==> config.mk <==
export PLATFORM = ihp-sg13g2
export DESIGN_NAME = mem_port_arbiter
export DESIGN_NICKNAME = d
export VERILOG_FILES = /design/src/rtl/mem_port_arbiter_pkg.sv /design/src/rtl/arb_tag_fifo.sv /design/src/rtl/mem_port_arbiter.sv
export SDC_FILE = /design/constraint.sdc
export NUM_CORES = 1
export LEC_CHECK = 0
export ABC_AREA = 1
export BUFFER_PORTS_ARGS = -buffer_cell sg13g2_buf_4
export CAP_MARGIN = 20
export CORE_UTILIZATION = 39
export CTS_CLUSTER_SIZE = 8
export DETAILED_ROUTE_END_ITERATION = 7
export PLACE_DENSITY_LB_ADDON = 0.05
export SLEW_MARGIN = 20
export SYNTH_ARGS = -nofsm -noshare
export SYNTH_HDL_FRONTEND = slang
export SYNTH_HIERARCHICAL = 1
export SYNTH_SLANG_ARGS = --single-unit
==> constraint.sdc <==
create_clock -name clk -period 1.7 [get_ports clk]
set_input_delay 0 -clock clk [delete_from_list [all_inputs] [get_ports clk]]
set_output_delay 0 -clock clk [all_outputs]
set_load 0.03 [all_outputs]
==> src/rtl/mem_port_arbiter_pkg.sv <==
// Shared definitions for the three-way memory port arbiter: response tags,
// grant encoding and a width helper.
package mem_port_arbiter_pkg;

    localparam logic TAG_IF = 1'b0;
    localparam logic TAG_DM = 1'b1;

    typedef enum logic [1:0] {
        GNT_NONE = 2'd0,
        GNT_IF   = 2'd1,
        GNT_RD   = 2'd2,
        GNT_WR   = 2'd3
    } gnt_t;

    // Ceiling log2; used with N+1 to size counters that must hold N itself.
    function automatic int clog2(input int unsigned value);
        int r;
        r = 0;
        for (int unsigned i = 0; i < 32; i++) begin
            if ((32'd1 << i) < value) r = int'(i) + 1;
        end
        return r;
    endfunction

endpackage

==> src/rtl/arb_tag_fifo.sv <==
// In-order FIFO of 1-bit owner tags for reads accepted by the memory but not
// yet answered.
module arb_tag_fifo
    import mem_port_arbiter_pkg::*;
#(
    parameter int DEPTH = 2,
    localparam int CW = clog2(DEPTH + 1),
    localparam int PW = (DEPTH > 1) ? clog2(DEPTH) : 1
) (
    input  logic          clk,
    input  logic          reset,
    input  logic          push,
    input  logic          push_tag,
    input  logic          pop,
    output logic [CW-1:0] count,
    output logic          head,
    output logic          full
);

    logic [DEPTH-1:0] tags;
    logic [PW-1:0]    wr_ptr;
    logic [PW-1:0]    rd_ptr;

    function automatic logic [PW-1:0] next_ptr(input logic [PW-1:0] p);
        return (p == PW'(DEPTH - 1)) ? '0 : p + 1'b1;
    endfunction

    always_ff @(posedge clk) begin
        if (reset) begin
            wr_ptr <= '0;
            rd_ptr <= '0;
            count  <= '0;
        end else begin
            if (push) wr_ptr <= next_ptr(wr_ptr);
            if (pop)  rd_ptr <= next_ptr(rd_ptr);
            case ({push, pop})
                2'b10:   count <= count + 1'b1;
                2'b01:   count <= count - 1'b1;
                default: count <= count;
            endcase
        end
    end

    always_ff @(posedge clk) begin
        if (push) tags[wr_ptr] <= push_tag;
    end

    assign head = tags[rd_ptr];
    assign full = (count == CW'(DEPTH));

endmodule

==> src/rtl/mem_port_arbiter.sv <==
// Arbitrates fetch, data read and data write onto one single-port memory and
// routes in-order read responses back to their owners.
module mem_port_arbiter
    import mem_port_arbiter_pkg::*;
#(
    parameter int OUTSTANDING = 2,
    parameter int MAX_WAIT    = 8,
    parameter int AW          = 32
) (
    input  logic          clk,
    input  logic          reset,
    input  logic          imem_ready,
    output logic          imem_valid,
    input  logic [AW-1:0] imem_addr,
    output logic          imem_rresp,
    output logic [31:0]   imem_rdata,
    input  logic          dmem_rready,
    output logic          dmem_rvalid,
    input  logic [AW-1:0] dmem_raddr,
    output logic          dmem_rresp,
    output logic [31:0]   dmem_rdata,
    input  logic          dmem_wready,
    output logic          dmem_wvalid,
    input  logic [AW-1:0] dmem_waddr,
    input  logic [31:0]   dmem_wdata,
    input  logic [3:0]    dmem_wstrb,
    output logic          mem_ready,
    input  logic          mem_valid,
    output logic          mem_we,
    output logic [AW-1:0] mem_addr,
    output logic [31:0]   mem_wdata,
    output logic [3:0]    mem_wstrb,
    input  logic          mem_rresp,
    input  logic [31:0]   mem_rdata,
    output logic          err
);

    localparam int CW = clog2(OUTSTANDING + 1);
    localparam int WW = clog2(MAX_WAIT + 1);

    logic [CW-1:0] count;
    logic          head;
    logic          full;
    logic          rd_ok;
    logic          resp_hit;
    logic          push;
    logic          push_tag;
    logic          pop;
    logic [WW-1:0] if_wait;
    logic [WW-1:0] rd_wait;
    gnt_t          gnt;

    // A response in the same cycle frees a slot, so a full FIFO still admits a read.
    assign rd_ok    = !full || mem_rresp;
    assign resp_hit = mem_rresp && (count != '0);

    always_comb begin
        gnt = GNT_NONE;
        if (imem_ready && rd_ok && if_wait == WW'(MAX_WAIT))
            gnt = GNT_IF;
        else if (dmem_rready && rd_ok && rd_wait == WW'(MAX_WAIT))
            gnt = GNT_RD;
        else if (dmem_wready)
            gnt = GNT_WR;
        else if (dmem_rready && rd_ok)
            gnt = GNT_RD;
        else if (imem_ready && rd_ok)
            gnt = GNT_IF;
    end

    always_comb begin
        mem_ready   = 1'b0;
        mem_we      = 1'b0;
        mem_addr    = '0;
        mem_wdata   = '0;
        mem_wstrb   = '0;
        imem_valid  = 1'b0;
        dmem_rvalid = 1'b0;
        dmem_wvalid = 1'b0;
        if (!reset) begin
            case (gnt)
                GNT_IF: begin
                    mem_ready  = 1'b1;
                    mem_addr   = imem_addr;
                    imem_valid = mem_valid;
                end
                GNT_RD: begin
                    mem_ready   = 1'b1;
                    mem_addr    = dmem_raddr;
                    dmem_rvalid = mem_valid;
                end
                GNT_WR: begin
                    mem_ready   = 1'b1;
                    mem_we      = 1'b1;
                    mem_addr    = dmem_waddr;
                    mem_wdata   = dmem_wdata;
                    mem_wstrb   = dmem_wstrb;
                    dmem_wvalid = mem_valid;
                end
                default: ;
            endcase
        end
    end

    always_comb begin
        imem_rresp = 1'b0;
        imem_rdata = '0;
        dmem_rresp = 1'b0;
        dmem_rdata = '0;
        if (!reset && resp_hit) begin
            if (head == TAG_IF) begin
                imem_rresp = 1'b1;
                imem_rdata = mem_rdata;
            end else begin
                dmem_rresp = 1'b1;
                dmem_rdata = mem_rdata;
            end
        end
    end

    assign push     = imem_valid || dmem_rvalid;
    assign push_tag = dmem_rvalid ? TAG_DM : TAG_IF;
    assign pop      = !reset && resp_hit;

    arb_tag_fifo #(.DEPTH(OUTSTANDING)) u_fifo (
        .clk      (clk),
        .reset    (reset),
        .push     (push),
        .push_tag (push_tag),
        .pop      (pop),
        .count    (count),
        .head     (head),
        .full     (full)
    );

    always_ff @(posedge clk) begin
        if (reset) begin
            if_wait <= '0;
            rd_wait <= '0;
            err     <= 1'b0;
        end else begin
            if (imem_ready && !imem_valid)
                if_wait <= (if_wait == WW'(MAX_WAIT)) ? if_wait : if_wait + 1'b1;
            else
                if_wait <= '0;
            if (dmem_rready && !dmem_rvalid)
                rd_wait <= (rd_wait == WW'(MAX_WAIT)) ? rd_wait : rd_wait + 1'b1;
            else
                rd_wait <= '0;
            if (mem_rresp && count == '0)
                err <= 1'b1;
        end
    end

endmodule
==> ihp-sg13g2_excerpts/config.mk <==
# From ihp-sg13g2/config.mk (excerpt)
# The design's config.mk overrides what is set with ?=.
export DONT_USE_CELLS += \
sg13g2_lgcp_1 \
sg13g2_sighold \
sg13g2_slgcp_1 \
sg13g2_dfrbp_2
export CORE_MARGIN ?= 17.5
export PLACE_DENSITY ?= 0.65
export MIN_ROUTING_LAYER    ?= Metal2
export MAX_ROUTING_LAYER    ?= Metal5
==> ihp-sg13g2_excerpts/tech.lef <==
# From ihp-sg13g2/lef/sg13g2_tech.lef (excerpt)
LAYER Metal2
  TYPE ROUTING ;
  DIRECTION VERTICAL ;
  PITCH 0.48 ;
  WIDTH 0.20 ;
END Metal2
LAYER Metal3
  TYPE ROUTING ;
  DIRECTION HORIZONTAL ;
  PITCH 0.42 ;
  WIDTH 0.20 ;
END Metal3
LAYER Metal4
  TYPE ROUTING ;
  DIRECTION VERTICAL ;
  PITCH 0.48 ;
  WIDTH 0.20 ;
END Metal4
LAYER Metal5
  TYPE ROUTING ;
  DIRECTION HORIZONTAL ;
  PITCH 0.42 ;
  WIDTH 0.20 ;
END Metal5
# From ihp-sg13g2/lef/sg13g2_stdcell.lef (excerpt)
SITE CoreSite
  CLASS CORE ;
  SIZE 0.48 BY 3.78 ;
END CoreSite
==> ihp-sg13g2_excerpts/setRC.tcl <==
# From ihp-sg13g2/setRC.tcl (excerpt)
# Resistance in kohm and capacitance in pF, per um of wire. Final timing uses extracted values instead.
set_layer_rc -layer Metal2 -resistance 2.53519E-03 -capacitance 1.69121E-04
set_layer_rc -layer Metal3 -resistance 1.54329E-03 -capacitance 1.82832E-04
set_layer_rc -layer Metal4 -resistance 6.31424E-04 -capacitance 1.66454E-04
set_layer_rc -layer Metal5 -resistance 6.84051E-04 -capacitance 8.57431E-05
set_wire_rc -signal -resistance 2.07259E-03 -capacitance 1.73072E-04
set_wire_rc -clock -resistance 2.48603E-03 -capacitance 1.44812E-04
==> ihp-sg13g2_excerpts/cells.lib <==
/* An excerpt, not the whole library; the values are those that the flow read. It holds, for a
   selection of cell families, the type with the most total area after synthesis of run 1. Some
   cells of the worst setup path after synthesis of run 1 are included. Some of that path's arcs
   have their delay table, with only the index points near the path's slews and loads. Where several
   tables fit an arc's edges, the slowest sets its delay; tables that set no delay on this path are
   left out. Further tables are examples, with their first few index points only. Other cells,
   attributes and tables are omitted. */
/* ihp-sg13g2/lib/sg13g2_stdcell_typ_1p20V_25C.lib */
library (sg13g2_stdcell_typ_1p20V_25C) {
  delay_model : table_lookup;
  capacitive_load_unit (1,pf);
  leakage_power_unit : "1pW";
  time_unit : "1ns";
  voltage_unit : "1V";
  nom_temperature : 25;
  nom_voltage : 1.2;
  operating_conditions (sg13g2_stdcell_typ_1p20V_25C) {
    process : 1;
    temperature : 25;
    voltage : 1.2;
  }
  power_lut_template (POWER_7x7ds1) {
    variable_1 : input_transition_time;
    variable_2 : total_output_net_capacitance;
  }
  lu_table_template (TIMING_DELAY_7x7ds1) {
    variable_1 : input_net_transition;
    variable_2 : total_output_net_capacitance;
  }
  cell (sg13g2_buf_1) {
    area : 7.2576;
    cell_leakage_power : 110.317;
    pin (X) {
      direction : "output";
      function : "A";
    }
    pin (A) {
      direction : "input";
      capacitance : 0.00226339;
    }
  }
  cell (sg13g2_dfrbpq_1) {
    area : 48.9888;
    cell_leakage_power : 510.516;
    pin (Q) {
      direction : "output";
      function : "IQ";
      timing () {
        related_pin : "CLK";
        timing_sense : non_unate;
        timing_type : rising_edge;
        cell_rise (TIMING_DELAY_7x7ds1) {
          index_1 ("0.0186, 0.0966");
          index_2 ("0.001, 0.0234");
          values ( \
            "0.156312, 0.221556", \
            "0.193883, 0.259702" \
          );
        }
      }
    }
    pin (CLK) {
      direction : "input";
      capacitance : 0.00276968;
    }
    pin (D) {
      direction : "input";
      capacitance : 0.00141962;
    }
    pin (RESET_B) {
      direction : "input";
      capacitance : 0.00508666;
    }
    ff (IQ,IQN) {
      clear : "RESET_B'";
      clocked_on : "CLK";
      next_state : "D";
    }
  }
  cell (sg13g2_inv_1) {
    area : 5.4432;
    cell_leakage_power : 63.0032;
    pin (Y) {
      direction : "output";
      function : "!(A)";
      timing () {
        related_pin : "A";
        timing_sense : negative_unate;
        timing_type : combinational;
        cell_rise (TIMING_DELAY_7x7ds1) {
          index_1 ("0.0186, 0.0966");
          index_2 ("0.001, 0.0234");
          values ( \
            "0.0205647, 0.0848969", \
            "0.0398334, 0.127379" \
          );
        }
      }
    }
    pin (A) {
      direction : "input";
      capacitance : 0.00286745;
    }
  }
  cell (sg13g2_nand2_2) {
    area : 10.8864;
    pin (Y) {
      direction : "output";
      function : "!(A*B)";
      timing () {
        related_pin : "B";
        timing_sense : negative_unate;
        timing_type : combinational;
        cell_fall (TIMING_DELAY_7x7ds1) {
          index_1 ("0.0186, 0.0966");
          index_2 ("0.001, 0.0468");
          values ( \
            "0.0335398, 0.133185", \
            "0.0573555, 0.170153" \
          );
        }
      }
    }
    pin (A) {
      direction : "input";
      capacitance : 0.00559162;
    }
    pin (B) {
      direction : "input";
      capacitance : 0.00571313;
    }
  }
  cell (sg13g2_nand3_1) {
    area : 9.072;
    cell_leakage_power : 87.1848;
    pin (Y) {
      direction : "output";
      function : "!(A*B*C)";
    }
    pin (A) {
      direction : "input";
      capacitance : 0.00287977;
    }
    pin (B) {
      direction : "input";
      capacitance : 0.00300949;
    }
    pin (C) {
      direction : "input";
      capacitance : 0.00297917;
    }
  }
  cell (sg13g2_nor2_1) {
    area : 7.2576;
    cell_leakage_power : 82.9235;
    pin (Y) {
      direction : "output";
      function : "!(A+B)";
      internal_power () {
        related_pin : "B";
        rise_power (POWER_7x7ds1) {
          index_1 ("0.0186, 0.0966");
          index_2 ("0.001, 0.0234, 0.039");
          values ( \
            "0.00214703, 0.00254861, 0.00255102", \
            "0.00206685, 0.00230515, 0.00233929" \
          );
        }
      }
    }
    pin (A) {
      direction : "input";
      capacitance : 0.00304068;
    }
    pin (B) {
      direction : "input";
      capacitance : 0.00291906;
    }
  }
  cell (sg13g2_nor2_2) {
    area : 10.8864;
    pin (Y) {
      direction : "output";
      function : "!(A+B)";
      timing () {
        related_pin : "A";
        timing_sense : negative_unate;
        timing_type : combinational;
        cell_fall (TIMING_DELAY_7x7ds1) {
          index_1 ("0.0186, 0.0966");
          index_2 ("0.001, 0.0234");
          values ( \
            "0.0236448, 0.0508169", \
            "0.0488899, 0.091966" \
          );
        }
      }
    }
    pin (A) {
      direction : "input";
      capacitance : 0.00580332;
    }
    pin (B) {
      direction : "input";
      capacitance : 0.00560432;
    }
  }
  cell (sg13g2_nor2b_1) {
    area : 9.072;
    pin (Y) {
      direction : "output";
      function : "!(A+!B_N)";
      timing () {
        related_pin : "B_N";
        timing_sense : positive_unate;
        timing_type : combinational;
        cell_rise (TIMING_DELAY_7x7ds1) {
          index_1 ("0.0186, 0.0966, 0.174");
          index_2 ("0.001, 0.0234");
          values ( \
            "0.0718906, 0.203199", \
            "0.105429, 0.236985", \
            "0.126989, 0.258726" \
          );
        }
      }
    }
    pin (A) {
      direction : "input";
      capacitance : 0.00292348;
    }
    pin (B_N) {
      direction : "input";
      capacitance : 0.00226593;
    }
  }
  cell (sg13g2_xnor2_1) {
    area : 14.5152;
    pin (Y) {
      direction : "output";
      function : "!(A^B)";
      timing () {
        related_pin : "A";
        timing_sense : positive_unate;
        timing_type : combinational;
        when : "B";
        cell_rise (TIMING_DELAY_7x7ds1) {
          index_1 ("0.0966, 0.174");
          index_2 ("0.001, 0.0234");
          values ( \
            "0.10391, 0.172873", \
            "0.125105, 0.195179" \
          );
        }
      }
    }
    pin (A) {
      direction : "input";
      capacitance : 0.00562179;
    }
    pin (B) {
      direction : "input";
      capacitance : 0.00508831;
    }
  }
}
* After elaboration in Yosys (flattened, before gate mapping)
Cells that the tools add are included. Widths: inputs -> output; s select.
Word-level totals: word-level logic and storage cells 86, bits in registers 15, bits in read-only memories 0, memories 0, bits in latches 0, input bits 171, output and inout port bits 140, RAM bits 0
Operators by class: add/subtract/negate cells 6, reductions and logical operators 22, shift operators 0, bitwise operators 2, multiplexer cells 38, divide/modulo/power cells 0, magnitude comparators 3, multiply operators 0, equal/unequal tests 8
Operator list (count):
- $mux 32 | 7
- $pmux 32 s3 | 1
- $mux 1 | 21
- $logic_and 1x1->1 | 10
- $add 4x1->4 const B | 2
- $eq 2x2->1 const B | 4
- $eq 4x4->1 const B | 2
- $mux 2 | 4
- $mux 4 | 2
- $eq 2x1->1 const B | 2
- $logic_not 1->1 | 4
- $lt 1x2->1 const B | 2
- $pmux 2 s2 | 1
- $reduce_bool 2->1 | 2
- $reduce_or 2->1 | 2
- $reduce_or 3->1 | 1
- $add 1x1->1 const B | 2
- $add 2x1->2 const B | 1
- $bwmux 2 | 1
- $logic_not 2->1 | 1
- $logic_or 1x1->1 | 2
- $not 1->1 | 2
- $sub 2x1->2 const B | 1
- $demux 1 s1 | 1
- $ge 1x1->1 const B | 1

* Logic depth before layout (Yosys ltp)
Gate-level depths: netlist of run 1.
depth in word-level cells 16, gate-level depth with buffers 13, mapped depth without buffers 13

* By module
The synthesis of run 1 kept the hierarchy.
By module, submodules not included:
- mem_port_arbiter | area an instance 4178.6 um^2, cells an instance 440, seq. area each 440.9 um^2, times used 1
- arb_tag_fifo | area an instance 551.6 um^2, cells an instance 34, seq. area each 293.9 um^2, times used 1

* Least setup slack after synthesis of run 1
Ideal clock, no wire load.
kind flip-flop to flip-flop, start point register u_fifo.count[1], end point register u_fifo.count[0], data arrival time 1.175 ns, data required time 1.582 ns, period minus slack after synthesis 1.293 ns, cell stages (with the launch flop) 13, slack 0.407 ns, library setup time 0.118 ns, path through dfrbpq_1 > nor2b_1 > nand2_2 > nand2_1 > nor2_2 > inv_1 > nand2_2 > nand2_2 > nand3_1 > nand2_1 > xnor2_1 > xor2_1 > nor2_1
Between the ends: longest elaborated chain between the ends 15, elaborated cells on any way between the ends 26, those cells by class eq/ne (5); mux (10); reduce/logical (11)
RTL lines:
- from (decl) | RTL line arb_tag_fifo.sv:15 | output logic [CW-1:0] count,
- from (signal assigned) | RTL line arb_tag_fifo.sv:37 | 2'b10: count <= count + 1'b1;
- from (signal assigned) | RTL line arb_tag_fifo.sv:38 | 2'b01: count <= count - 1'b1;
- from (signal assigned) | RTL line arb_tag_fifo.sv:39 | default: count <= count;
- $eq 2x2->1 (*) | RTL line arb_tag_fifo.sv:49 | assign full = (count == CW'(DEPTH));
- net full | RTL line mem_port_arbiter.sv:43 | logic full;
- $logic_not 1->1 (*) | RTL line mem_port_arbiter.sv:54 | assign rd_ok = !full || mem_rresp;
- $logic_or 1x1->1 (*) | RTL line mem_port_arbiter.sv:54
- $logic_and 1x1->1 | RTL line mem_port_arbiter.sv:59, mem_port_arbiter.sv:67
- $mux 1 | RTL line mem_port_arbiter.sv:67 | else if (imem_ready && rd_ok)
- $mux 2 | RTL line mem_port_arbiter.sv:65 | else if (dmem_rready && rd_ok)
- $mux 2 | RTL line mem_port_arbiter.sv:63 | else if (dmem_wready)
- $mux 2 | RTL line mem_port_arbiter.sv:61 | else if (dmem_rready && rd_ok && rd_wait == WW'(MAX_WAIT))
- $mux 2 (*) | RTL line mem_port_arbiter.sv:59 | if (imem_ready && rd_ok && if_wait == WW'(MAX_WAIT))
- $eq 2x1->1 or $eq 2x2->1 (tied branches) | RTL line mem_port_arbiter.sv:81 | case (gnt)
- $mux 1 | RTL line mem_port_arbiter.sv:81
- $mux 1 | RTL line mem_port_arbiter.sv:80 | if (!reset) begin
- $logic_or 1x1->1 (*) | RTL line mem_port_arbiter.sv:121 | assign push = imem_valid || dmem_rvalid;
- net push | RTL line mem_port_arbiter.sv:46 | logic push;
- $eq 2x1->1 or $eq 2x2->1 (tied branches) | RTL line arb_tag_fifo.sv:36 | case ({push, pop})
- $pmux 2 s2 or $reduce_bool 2->1 (tied branches)
Mark *: on every way through the listed nets, which the timed path passes. The rest lies on a longest branch. A chain may end at the register's enable or synchronous reset.

* Worst setup path after layout of run 1
start point register u_fifo.count[1], end point output mem_addr[1]
Between the ends: longest elaborated chain between the ends 12, elaborated cells on any way between the ends 17, those cells by class eq/ne (4); mux (7); reduce/logical (6)
RTL lines:
- $eq 2x2->1 (*) | RTL line arb_tag_fifo.sv:49
- net full | RTL line mem_port_arbiter.sv:43
- $logic_not 1->1 (*) | RTL line mem_port_arbiter.sv:54
- $logic_or 1x1->1 (*) | RTL line mem_port_arbiter.sv:54
- $logic_and 1x1->1 | RTL line mem_port_arbiter.sv:59, mem_port_arbiter.sv:67
- $mux 1 | RTL line mem_port_arbiter.sv:67
- $mux 2 | RTL line mem_port_arbiter.sv:65
- $mux 2 | RTL line mem_port_arbiter.sv:63
- $mux 2 | RTL line mem_port_arbiter.sv:61
- $mux 2 (*) | RTL line mem_port_arbiter.sv:59
- $eq 2x2->1 or $eq 2x1->1 (tied branches) | RTL line mem_port_arbiter.sv:81
- $pmux 32 s3 (*) | RTL line mem_port_arbiter.sv:81
- $mux 32 (*) | RTL line mem_port_arbiter.sv:80
- to (decl) | RTL line mem_port_arbiter.sv:30 | output logic [AW-1:0] mem_addr,
Marked as above.

* Use of the excerpt's cells after synthesis of run 1
Instances and area:
- nor2_1 | count 116, total area 841.9 um^2
- dfrbpq_1 | count 15, total area 734.8 um^2
- nand3_1 | count 67, total area 607.8 um^2
- nor2b_1 | count 44, total area 399.2 um^2
- inv_1 | count 52, total area 283.0 um^2
- buf_1 | count 13, total area 94.3 um^2
- xnor2_1 | count 4, total area 58.1 um^2
- nand2_2 | count 4, total area 43.5 um^2
- nor2_2 | count 2, total area 21.8 um^2
- types not in the excerpt (14) | count 157, total area 1645.7 um^2
- all cells | count 474, total area 4730.1 um^2

* Worst setup path after synthesis of run 1, arc by arc
Ideal clock, no wire load.
Launch: kind flip-flop to flip-flop, clock arrival at the launching flip-flop 0.0000 ns
Arc by arc:
- dfrbpq_1 | arc CLK to Q, edges rise to rise, input transition 0.0000 ns, load capacitance 0.0187 pF, arc delay 0.1988 ns, arrival at the output 0.1988 ns
- nor2b_1 | arc B_N to Y, edges rise to rise, input transition 0.0851 ns, load capacitance 0.0060 pF, arc delay 0.1296 ns, arrival at the output 0.3284 ns
- nand2_2 | arc B to Y, edges rise to fall, input transition 0.0775 ns, load capacitance 0.0116 pF, arc delay 0.0768 ns, arrival at the output 0.4052 ns
- nand2_1 | arc A to Y, edges fall to rise, input transition 0.0516 ns, load capacitance 0.0058 pF, arc delay 0.0472 ns, arrival at the output 0.4524 ns
- nor2_2 | arc A to Y, edges rise to fall, input transition 0.0398 ns, load capacitance 0.0083 pF, arc delay 0.0408 ns, arrival at the output 0.4932 ns
- inv_1 | arc A to Y, edges fall to rise, input transition 0.0280 ns, load capacitance 0.0060 pF, arc delay 0.0377 ns, arrival at the output 0.5309 ns
- nand2_2 | arc B to Y, edges rise to fall, input transition 0.0340 ns, load capacitance 0.0218 pF, arc delay 0.0846 ns, arrival at the output 0.6155 ns
- nand2_2 | arc A to Y, edges fall to rise, input transition 0.0792 ns, load capacitance 0.0121 pF, arc delay 0.0555 ns, arrival at the output 0.6710 ns
- nand3_1 | arc A to Y, edges rise to fall, input transition 0.0457 ns, load capacitance 0.0085 pF, arc delay 0.0998 ns, arrival at the output 0.7707 ns
- nand2_1 | arc A to Y, edges fall to rise, input transition 0.0968 ns, load capacitance 0.0195 pF, arc delay 0.1148 ns, arrival at the output 0.8855 ns
- xnor2_1 | arc A to Y, edges rise to rise, input transition 0.0980 ns, load capacitance 0.0081 pF, arc delay 0.1263 ns, arrival at the output 1.0118 ns
- xor2_1 | arc B to X, edges rise to rise, input transition 0.1377 ns, load capacitance 0.0030 pF, arc delay 0.1291 ns, arrival at the output 1.1409 ns
- nor2_1 | arc B to Y, edges rise to fall, input transition 0.0589 ns, load capacitance 0.0014 pF, arc delay 0.0342 ns, arrival at the output 1.1751 ns
At the end point: data arrival time 1.1751 ns, data required time 1.5821 ns, slack 0.4070 ns

==> results of run 1 <==
==> power groups by stage <==
stage | Combinational (W) | Sequential, W | Clock [W]
after global routing | 0.00120 | 0.000542 | 0.000218
after floorplan | 0.000570 | 0.000543 | 0
after CTS | 0.00109 | 0.000538 | 0.000202
after detailed placement | 0.00108 | 0.000543 | 0
after global placement | 0.00105 | 0.000541 | 0
final | 0.00112 | 0.000540 | 0.000197
==> registers in the layout, summed over array words and instances (netlist names) <==
name	count
err	1
u_fifo/rd_ptr	1
u_fifo/tags	2
u_fifo/count	2
rd_wait	4
if_wait	4
u_fifo/wr_ptr	1
==> through the flow <==
step	worst slack (ps)	power [W]	cells	utilization, %	hold WS [ps]
floorplan	407	0.00111	487	-	52.7
global placement	243	0.00159	814	80.8	201
detailed placement	149	0.00162	814	80.8	205
CTS	1.82	0.00183	821	81.7	12.0
global route	16.1	0.00196	829	83.0	14.2
finish	171	0.00186	829	83.0	17.7
==> cells in the final DEF (no fill, tap or decap), drive strengths merged <==
cell and n:
dfrbpq 15, nand3 67, tiehi 15, nor2b 104
xor2 4, nor3 1, xnor2 4, nand2 60
mux2 1, nor2 118, a21oi 6, inv 55
nand2b 6, buf 370, o21ai 3
==> cells by family (layout without fill, tap and decap cells) <==
family          count (synthesis)  after routing  synth area share, %
compound gates                  9              9                 1.84
xor+xnor                        8              8                 2.45
buf+inv                        83            425                 13.0
flops                          15             15                 15.5
mux                             1              1                0.384
other cells                     2             15                0.307
simple gates                  356            356                 66.5
==> path summary, 6_finish.rpt <==
check / endpoint / cells past startpoint / slack (ps) / start
worst min-delay path: err$_SDFFE_PP0P_ / 3 / 20 / mem_rresp
worst max-delay path: mem_addr[1] / 13 / 170 / u_fifo/count[1]$_SDFFE_PP0P_
worst max register to register: u_fifo/count[1]$_SDFFE_PP0P_ / 12 / 220 / u_fifo/count[1]$_SDFFE_PP0P_
worst min register to register: u_fifo/tags[0]$_DFFE_PP_ / 2 / 290 / u_fifo/tags[0]$_DFFE_PP_
==> per-layer routing <==
metal	global-route usage, %	wire (um)	vias to the layer above
Metal5	0	0	-
Metal4	0.152	581	0
Metal3	22.2	10400	115
Metal2	32.9	10600	1770
Metal1	-	-	2134
==> area by class of cell <==
class | count | area [sq um] | share of cell area (%)
clock inverter | 1 | 5.44 | 0.0566
multi-input combinational | 374 | 3390 | 35.3
inverter | 54 | 298 | 3.09
clock buffer | 5 | 72.6 | 0.755
sequential | 15 | 738 | 7.68
tie | 15 | 109 | 1.13
timing repair buffer | 365 | 5000 | 52.0
==> worst reg2reg max path: stages, from the launching register on <==
cell,delay (ps)
dfrbpq_2,210
nor2b_2,120
nand2_2,80
nand2_1,50
nor2_2,50
inv_1,50
nand2_2,130
nand2_2,70
nand3_1,130
nand2_1,150
xnor2_1,150
nand2_1,80
a21oi_1,90
==> what timing repair did <==
action,in CTS,in global routing
setup endpoints to repair,25,103
hold buffers,0,0
setup buffers,1,8
pin swaps,0,2
gates resized for setup,6,25
==> out/qor.yml, run 1 <==
drv_cap: 0
grt-ovfl-total: 0
insertion_delay_ps: 190
coreArea_sq_mm: 0.0116
power_frac_seq_pct: 29.0
crit_slowest_cell: "dfrbpq_2"
rsz0062_at_grt: "false"
grt_max_degree: 9
setup_violations: 0
crit_arrival_ps: 1530
cts-buffers-inserted: 5
p_leak_nw: 226
cts_tree: "done"
fin_setup_tns_ps: 0
tightestPinTransition_ps: 246
crit_buf_inv: 4
ioPinCount: 311
grt_util_all_layers_pct: 13.5
finalCriticalPeriod_ps: 1530
fin_skew_ps: 7.48
die_h_um: 145
synth.most_common_cell: "nor2_1"
syn_to_final_growth_pct: 103
place_area_sq_mm: 0.00936
avgSynthCellArea_sq_um: 9.98
synth.distinct_cells: 23
post-route-period-util_pct: 89.9
antenna_left: 0
ys_seq_area_share_pct: 15.5
p_clk_share_pct: 10.6
critPathTopFamily: "simple AND/OR/NAND/NOR gates"
portBuffers: 310
synth_commonest_cells: "nor2_1 (116), nand3_1 (67), nor2b_2 (60)"
dieArea_sq_mm: 0.0211
slew-limit-headroom_pct: 90.2
criticalPathCategory: "flip-flop to output port"
drv_slew: 0
tap_cells: 0
crit_required_ps: 1700
synth_top_cell_by_area: "nor2_1"
status: "finished, final reports clean"
p_sw_share_pct: 34.8
min_path_type: "primary input to flip-flop"
p_sw_w: 0.000648
cts.clk_slew.worst_paths_ps: 40
cts-root-buf: "buf_4"
place.gp.congestion: 0.703
max_stage_delay_ps: 210
ys_ff_latch: 15
worstPathMaxFanout: 8
synthDominantCellAreaShare_pct: 17.8
num_vias: 4019
ys.warnings.count: 4
fin_area_sq_mm: 0.00961
syn_inst: 474
synth_flop_cell: "dfrbpq_1"
drt_wl_total_mm: 21.6
peakVddDrop_mv: 3.02
nets: 1001
antenna_found_initial: 0
hpwl_mm: 19.5
rows: 28
end_kind: "output port"
fillers: 530
post_drt_wl_per_cell_um: 26.0
antenna_cells: 0
drtIter0Drc: 233
fmax_ghz: 0.654
cts_buffer_depth: 2
synthTopCellsByArea: "nor2_1 (18%), nor2b_2 (16%), dfrbpq_1 (16%), nand3_1 (13%), nand2_1 (8.6%)"
startpoint_type: "flip-flop"
power_frac_comb_pct: 60.4
fanout_violations: 0
grt_pass1_vias: 4014
htree_num_levels: 2
hold_viol_final: 0
drc: 0
die_w_um: 145
power.internal_w: 0.00121
drt-pass1-iter-count: 5
syn_area_sq_mm: 0.00473
start_util_pct: 40.8
viasPerCell: 4.85
powerDensity_mw_per_mm2: 194
clkSinkCount: 15
drive_above_1_share_pct: 49.5
path_cells: "nor2b_2 -> nand2_2 -> nand2_1 -> nor2_1 -> nor2_2 -> buf_4 -> buf_2 -> buf_4 -> nand3_1 -> nand2_1 -> nor2_1 -> nor2b_2 -> buf_4"
cpMostUsedCell: "buf_4"
grt_pass1_wl_mm: 31.4
No activity file was read; power rests on OpenSTA's default activity.
==> run 2: changes to the inputs <==
--- a/config.mk
+++ b/config.mk
@@ -13,4 +13,5 @@
 export DETAILED_ROUTE_END_ITERATION = 7
 export PLACE_DENSITY_LB_ADDON = 0.05
+export SKIP_CTS_REPAIR_TIMING = 1
 export SLEW_MARGIN = 20
 export SYNTH_ARGS = -nofsm -noshare
==> constraint.sdc (replaced) <==
create_clock -name clk -period 1.7 [get_ports clk]
set_input_delay 0 -clock clk [delete_from_list [all_inputs] [get_ports clk]]
set_output_delay 0 -clock clk [all_outputs]
set_load 0.01 [all_outputs]
==> run 2 against run 1 <==
Via count up 0.45%. Die area unchanged. Final area down 0.49%. Clock power down 3%. Total power down 8.3%. Setup slack worse by 58 ps. Critical path depth unchanged. Sequential power about the same. Clock skew down 2.7 ps. Largest cell class unchanged.
==> out/qor.yml, run 2 (same netlist as run 1, synthesis figures left out) <==
status: "finished, final reports clean"
worstPathMaxFanout: 8  # unchanged
cts.clk_slew.worst_paths_ps: 40  # about the same
critPathLaunch: "u_fifo/count[1]$_SDFFE_PP0P_"
drtIter0Drc: 282  # +21%
num_vias: 4037  # +0.45%
place.gp.congestion: 0.703  # about the same
fanout_violations: 0  # unchanged
cts_tree: "done"
cts_buffer_depth: 2  # unchanged
nets: 1002  # +0.10%
portBuffers: 310  # unchanged
insertion_delay_ps: 180  # about the same
ioPinCount: 311  # unchanged
worstReg2RegStart: "u_fifo/count[1]$_SDFFE_PP0P_"
final_cell_mix: "buf_4 (320), nor2_1 (116), nand3_1 (67)"
tap_cells: 0  # unchanged
p_leak_nw: 239  # +5.6%
end_kind: "output port"
top_regs: "if_wait: 4 flops, rd_wait: 4 flops"
slew-limit-headroom_pct: 91.0  # +0.82 points
hold_viol_final: 0  # unchanged
metal3RoutedLength_mm: 10.1  # -2.4%
r2r_setup_slack_ps: 210  # about the same
antenna_cells: 0  # unchanged
htree_num_levels: 2  # unchanged
metal2_length_mm: 10.5  # -0.95%
fin_ws_ps: 113  # -57.7 ps
rr_endpoint: "u_fifo/count[1]$_SDFFE_PP0P_"
hpwl_mm: 19.3  # -1.0%
place_area_sq_mm: 0.00937  # +0.14%
cts-buffers-inserted: 5  # unchanged
p_sw_w: 0.000508  # -22%
grt_max_degree: 9  # unchanged
start_util_pct: 40.8  # unchanged
power_frac_comb_pct: 57.1  # -3.3 points
coreArea_sq_mm: 0.0116  # unchanged
drt_wl_total_mm: 21.1  # -1.9%
p_clk_share_pct: 11.2  # +0.6 points
crit_path_end: "mem_addr[17]"
post-route-period-util_pct: 93.3  # +3.4 points
dieArea_sq_mm: 0.0211  # unchanged
antenna_found_initial: 0  # unchanged
final_common_cell: "buf_4"
drv_slew: 0  # unchanged
fin_skew_ps: 4.75  # -2.73 ps
crit_arrival_ps: 1590  # +60 ps
die_w_um: 145  # unchanged
setup_violations: 0  # unchanged
min_path_type: "primary input to flip-flop"
crit_required_ps: 1700  # about the same
cts-root-buf: "buf_4"
top_layer: "Metal4"
rsz0062_at_grt: "true"
criticalPathCategory: "flip-flop to output port"
clkSinkCount: 15  # unchanged
finalCriticalPeriod_ps: 1590  # +57.7 ps
grt_pass1_wl_mm: 31.1  # -1.1%
antenna_left: 0  # unchanged
drv_cap: 0  # unchanged
syn_to_final_growth_pct: 102
power.internal_w: 0.00120  # -1.1%
tightestPinTransition_ps: 225  # -20.6 ps
powerDensity_mw_per_mm2: 178  # -7.8%
peakVddDrop_mv: 2.76  # -8.6%
hold_start: "mem_rresp"
fin_area_sq_mm: 0.00957  # -0.49%
drive_above_1_share_pct: 48.8  # -0.66 points
reg2reg_depth: 11  # -1
power_frac_seq_pct: 31.7  # +2.7 points
post_drt_wl_per_cell_um: 25.5  # -2.0%
grt_pass1_vias: 4053  # +0.97%
fin_util_pct: 82.6  # -0.41 points
drt-pass1-iter-count: 4  # -1
p_sw_share_pct: 29.7  # -5.1 points
drc: 0  # unchanged
rows: 28  # unchanged
pre_cts_slack_ps: 191  # +41.6 ps
grt-ovfl-total: 0  # unchanged
die_h_um: 145  # unchanged
fmax_ghz: 0.630  # -3.6%
viasPerCell: 4.86  # +0.33%
wl_metal4_um: 518  # -11%
startpoint_type: "flip-flop"
grt_util_all_layers_pct: 13.3  # -0.23 points
fillers: 481  # -9.2%
==> run 2: changes by cell type in the layout (fill, tap and decap cells not counted) <==
cell	previous run	this run
nor2_1	115	116
buf_1	37	40
buf_2	9	11
nand2_1	53	55
nor2_2	3	2
nand2_2	7	5
buf_4	322	320
buf_8	2	0
==> run 2: power by group through the flow <==
stage | clock network, W | logic [W] | registers (W)
6_report | 0.000192 | 0.000974 | 0.000541
5_1_grt | 0.000216 | 0.00105 | 0.000543
4_1_cts | 0.000197 | 0.000953 | 0.000537
3_5_place_dp | 0 | 0.000949 | 0.000542
3_3_place_gp | 0 | 0.000924 | 0.000541
2_1_floorplan | 0 | 0.000443 | 0.000539
==> run 2: layout make-up <==
type                       count  area (sq um)  share of cell area, %
sequential                    15           738                   7.72
tie                           15           109                   1.14
inverter                      54           298                   3.11
multi-input combinational    374          3380                   35.3
timing repair buffer         366          4960                   51.9
clock buffer                   5          72.6                  0.759
clock inverter                 1          5.44                 0.0569
==> run 2: metal layers <==
layer	track usage [%]	up-vias
Metal5	0	-
Metal4	0.282	0
Metal3	22.2	102
Metal2	31.7	1795
Metal1	-	2140
==> run 2: worst min-delay path by stage <==
stage,end,cells after the start
6_report,err$_SDFFE_PP0P_,3
5_1_grt,err$_SDFFE_PP0P_,3
4_1_cts,err$_SDFFE_PP0P_,3
3_5_place_dp,mem_wdata[4],3
3_3_place_gp,mem_wdata[3],3
2_1_floorplan,u_fifo/count[1]$_SDFFE_PP0P_,1
==> run 2: per-stage QoR <==
stage	instances	TNS [ps]	hold slack [ps]	total power, W
after floorplan	487	0	52.7	0.000982
after global placement	815	0	195	0.00146
after detailed placement	815	0	196	0.00149
after CTS	821	-147	4.31	0.00169
after global routing	830	-211	9.60	0.00181
final	830	0	9.39	0.00171
==> run 2: critical path: stages, from the launching register on <==
cell and delay (ps):
dfrbpq_2 210, nor2b_2 90, nand2_2 50, nand3_1 130, nand2_1 80, nand2_2 110
nand2_2 80, nand2_2 110, buf_4 130, buf_2 150, nor2b_2 70, nor2_1 50
nor2b_2 50, buf_4 90
==> run 3: changes to the inputs <==
CORE_UTILIZATION = 40   (was 39)
CTS_BUF_LIST = sg13g2_buf_4   (was default)
==> run 3 against run 2 <==
Critical path depth unchanged. Register-to-register slack got worse by 50 ps. Sequential share of layout area is essentially flat. Hold slack improved by 4.2 ps. Global-route usage shrank 0.18 points. Sequential cell count unchanged. First-iteration DRC count decreased by 22%. Final area decreased by 0.28%. Core utilization rose by 0.49 points. Via count shrank 2.0%. Highest routed layer unchanged.
==> out/qor.yml, run 3 (same netlist as run 1, synthesis figures left out) <==
status: "finished, final reports clean"
r2r_setup_slack_ps: 160  # -50 ps
post_drt_wl_per_cell_um: 25.8  # +1.3%
antenna_found_initial: 0  # unchanged
wl_metal4_um: 394  # -24%
cts_buffer_depth: 2  # unchanged
portBuffers: 310  # unchanged
p_leak_nw: 230  # -3.9%
drt_wl_total_mm: 21.3  # +0.84%
die_w_um: 144  # -0.95%
final_common_cell: "buf_4"
insertion_delay_ps: 180  # about the same
htree_num_levels: 2  # unchanged
drive_above_1_share_pct: 49.3  # +0.48 points
slew-limit-headroom_pct: 84.8  # -6.2 points
coreArea_sq_mm: 0.0115  # -0.88%
viasPerCell: 4.79  # -1.5%
hpwl_mm: 19.5  # +1.1%
final_cell_mix: "buf_4 (319), nor2_1 (116), nand3_1 (67)"
worstPathMaxFanout: 8  # unchanged
die_h_um: 144  # -0.95%
nets: 998  # -0.40%
drv_cap: 0  # unchanged
cts-buffers-inserted: 5  # unchanged
power_frac_comb_pct: 57.1  # about the same
end_kind: "output port"
cts-root-buf: "buf_4"
dieArea_sq_mm: 0.0207  # -1.9%
crit_path_end: "mem_addr[4]"
power_frac_seq_pct: 31.5  # -0.2 points
crit_required_ps: 1700  # about the same
startpoint_type: "flip-flop"
num_vias: 3958  # -2.0%
fin_skew_ps: 3.49  # -1.26 ps
cts.clk_slew.worst_paths_ps: 40  # about the same
power.internal_w: 0.00119  # -0.41%
drt-pass1-iter-count: 5  # +1
clkSinkCount: 15  # unchanged
rsz0062_at_grt: "true"
fin_area_sq_mm: 0.00954  # -0.28%
pre_cts_slack_ps: 126  # -64.5 ps
antenna_left: 0  # unchanged
fin_setup_tns_ps: 0  # unchanged
critPathLaunch: "u_fifo/count[1]$_SDFFE_PP0P_"
reg2reg_depth: 13  # +2
powerDensity_mw_per_mm2: 179  # +0.33%
grt_pass1_vias: 3872  # -4.5%
ioPinCount: 311  # unchanged
place_area_sq_mm: 0.00934  # -0.39%
antenna_cells: 0  # unchanged
p_sw_share_pct: 30.1  # +0.32 points
fanout_violations: 0  # unchanged
drv_slew: 0  # unchanged
fmax_ghz: 0.614  # -2.5%
peakVddDrop_mv: 3.62  # +31%
p_sw_w: 0.000513  # +1.1%
worstReg2RegStart: "u_fifo/count[1]$_SDFFE_PP0P_"
metal3RoutedLength_mm: 10.1  # -0.42%
drtIter0Drc: 220  # -22%
place.gp.congestion: 0.714  # +1.6%
grt_max_degree: 9  # unchanged
grt-ovfl-total: 0  # unchanged
setup_violations: 0  # unchanged
rows: 28  # unchanged
start_util_pct: 41.2  # +0.36 points
tightestPinTransition_ps: 380  # +155 ps
fin_util_pct: 83.1  # +0.49 points
post-route-period-util_pct: 95.7  # +2.4 points
tap_cells: 0  # unchanged
p_clk_share_pct: 11.4  # +0.2 points
cts_tree: "done"
finalCriticalPeriod_ps: 1630  # +40.9 ps
min_path_cells: 3  # unchanged
min_path_type: "primary input to flip-flop"
crit_arrival_ps: 1630  # +40 ps
top_regs: "if_wait: 4 flops, rd_wait: 4 flops"
grt_util_all_layers_pct: 13.1  # -0.18 points
rr_endpoint: "u_fifo/count[0]$_SDFFE_PP0P_"
drc: 0  # unchanged
fin_ws_ps: 72.4  # -40.9 ps
metal2_length_mm: 10.8  # +3.3%
criticalPathCategory: "flip-flop to output port"
syn_to_final_growth_pct: 102
hold_viol_final: 0  # unchanged
grt_pass1_wl_mm: 29.5  # -5.1%
## run 3: area by class of cell
type / instances / area [sq um]
flip-flops and latches: 15 / 735
multi-input cells: 374 / 3370
inverters: 54 / 298
clock inverters: 1 / 5.44
tie cells: 15 / 109
fillers: 496 / 1940
clock buffers: 5 / 72.6
repair buffers: 362 / 4950
## run 3: how the worst min path moves through the flow
stage,from,endpoint
2_1_floorplan,reset,u_fifo/count[1]$_SDFFE_PP0P_
3_3_place_gp,reset,u_fifo/rd_ptr$_SDFFE_PP0P_
3_5_place_dp,reset,u_fifo/rd_ptr$_SDFFE_PP0P_
4_1_cts,reset,err$_SDFFE_PP0P_
5_1_grt,mem_rresp,err$_SDFFE_PP0P_
6_report,mem_rresp,err$_SDFFE_PP0P_
## run 3: stage by stage
stage	hold WS (ps)	std cells	power (W)
2_1_floorplan	52.7	487	0.000982
3_3_place_gp	139	813	0.00146
3_5_place_dp	150	813	0.00149
4_1_cts	-48.0	819	0.00169
5_1_grt	17.3	826	0.00180
6_report	13.6	826	0.00171
## run 3: per-layer routing
metal   track usage, %  share of wire (%)
Metal2            31.9                 51
Metal3            21.6                 47
Metal4               0                1.8
Metal5               0                  0
## run 3: worst max-delay path: stages, from the launching register on
cell	delay [ps]
dfrbpq_1	230
nor2b_1	140
nand2_2	90
nand2_1	40
nor2_1	50
nor2_2	140
buf_2	140
buf_2	110
buf_4	120
nand3_1	90
nand2_1	70
nor2_1	60
nor2b_2	50
buf_4	100
## run 3: power groups by stage
stage	clock (W)	combinational, W	sequential (W)
2_1_floorplan	0	0.000443	0.000539
3_3_place_gp	0	0.000918	0.000541
3_5_place_dp	0	0.000946	0.000544
4_1_cts	0.000200	0.000953	0.000539
5_1_grt	0.000211	0.00105	0.000542
6_report	0.000194	0.000975	0.000538
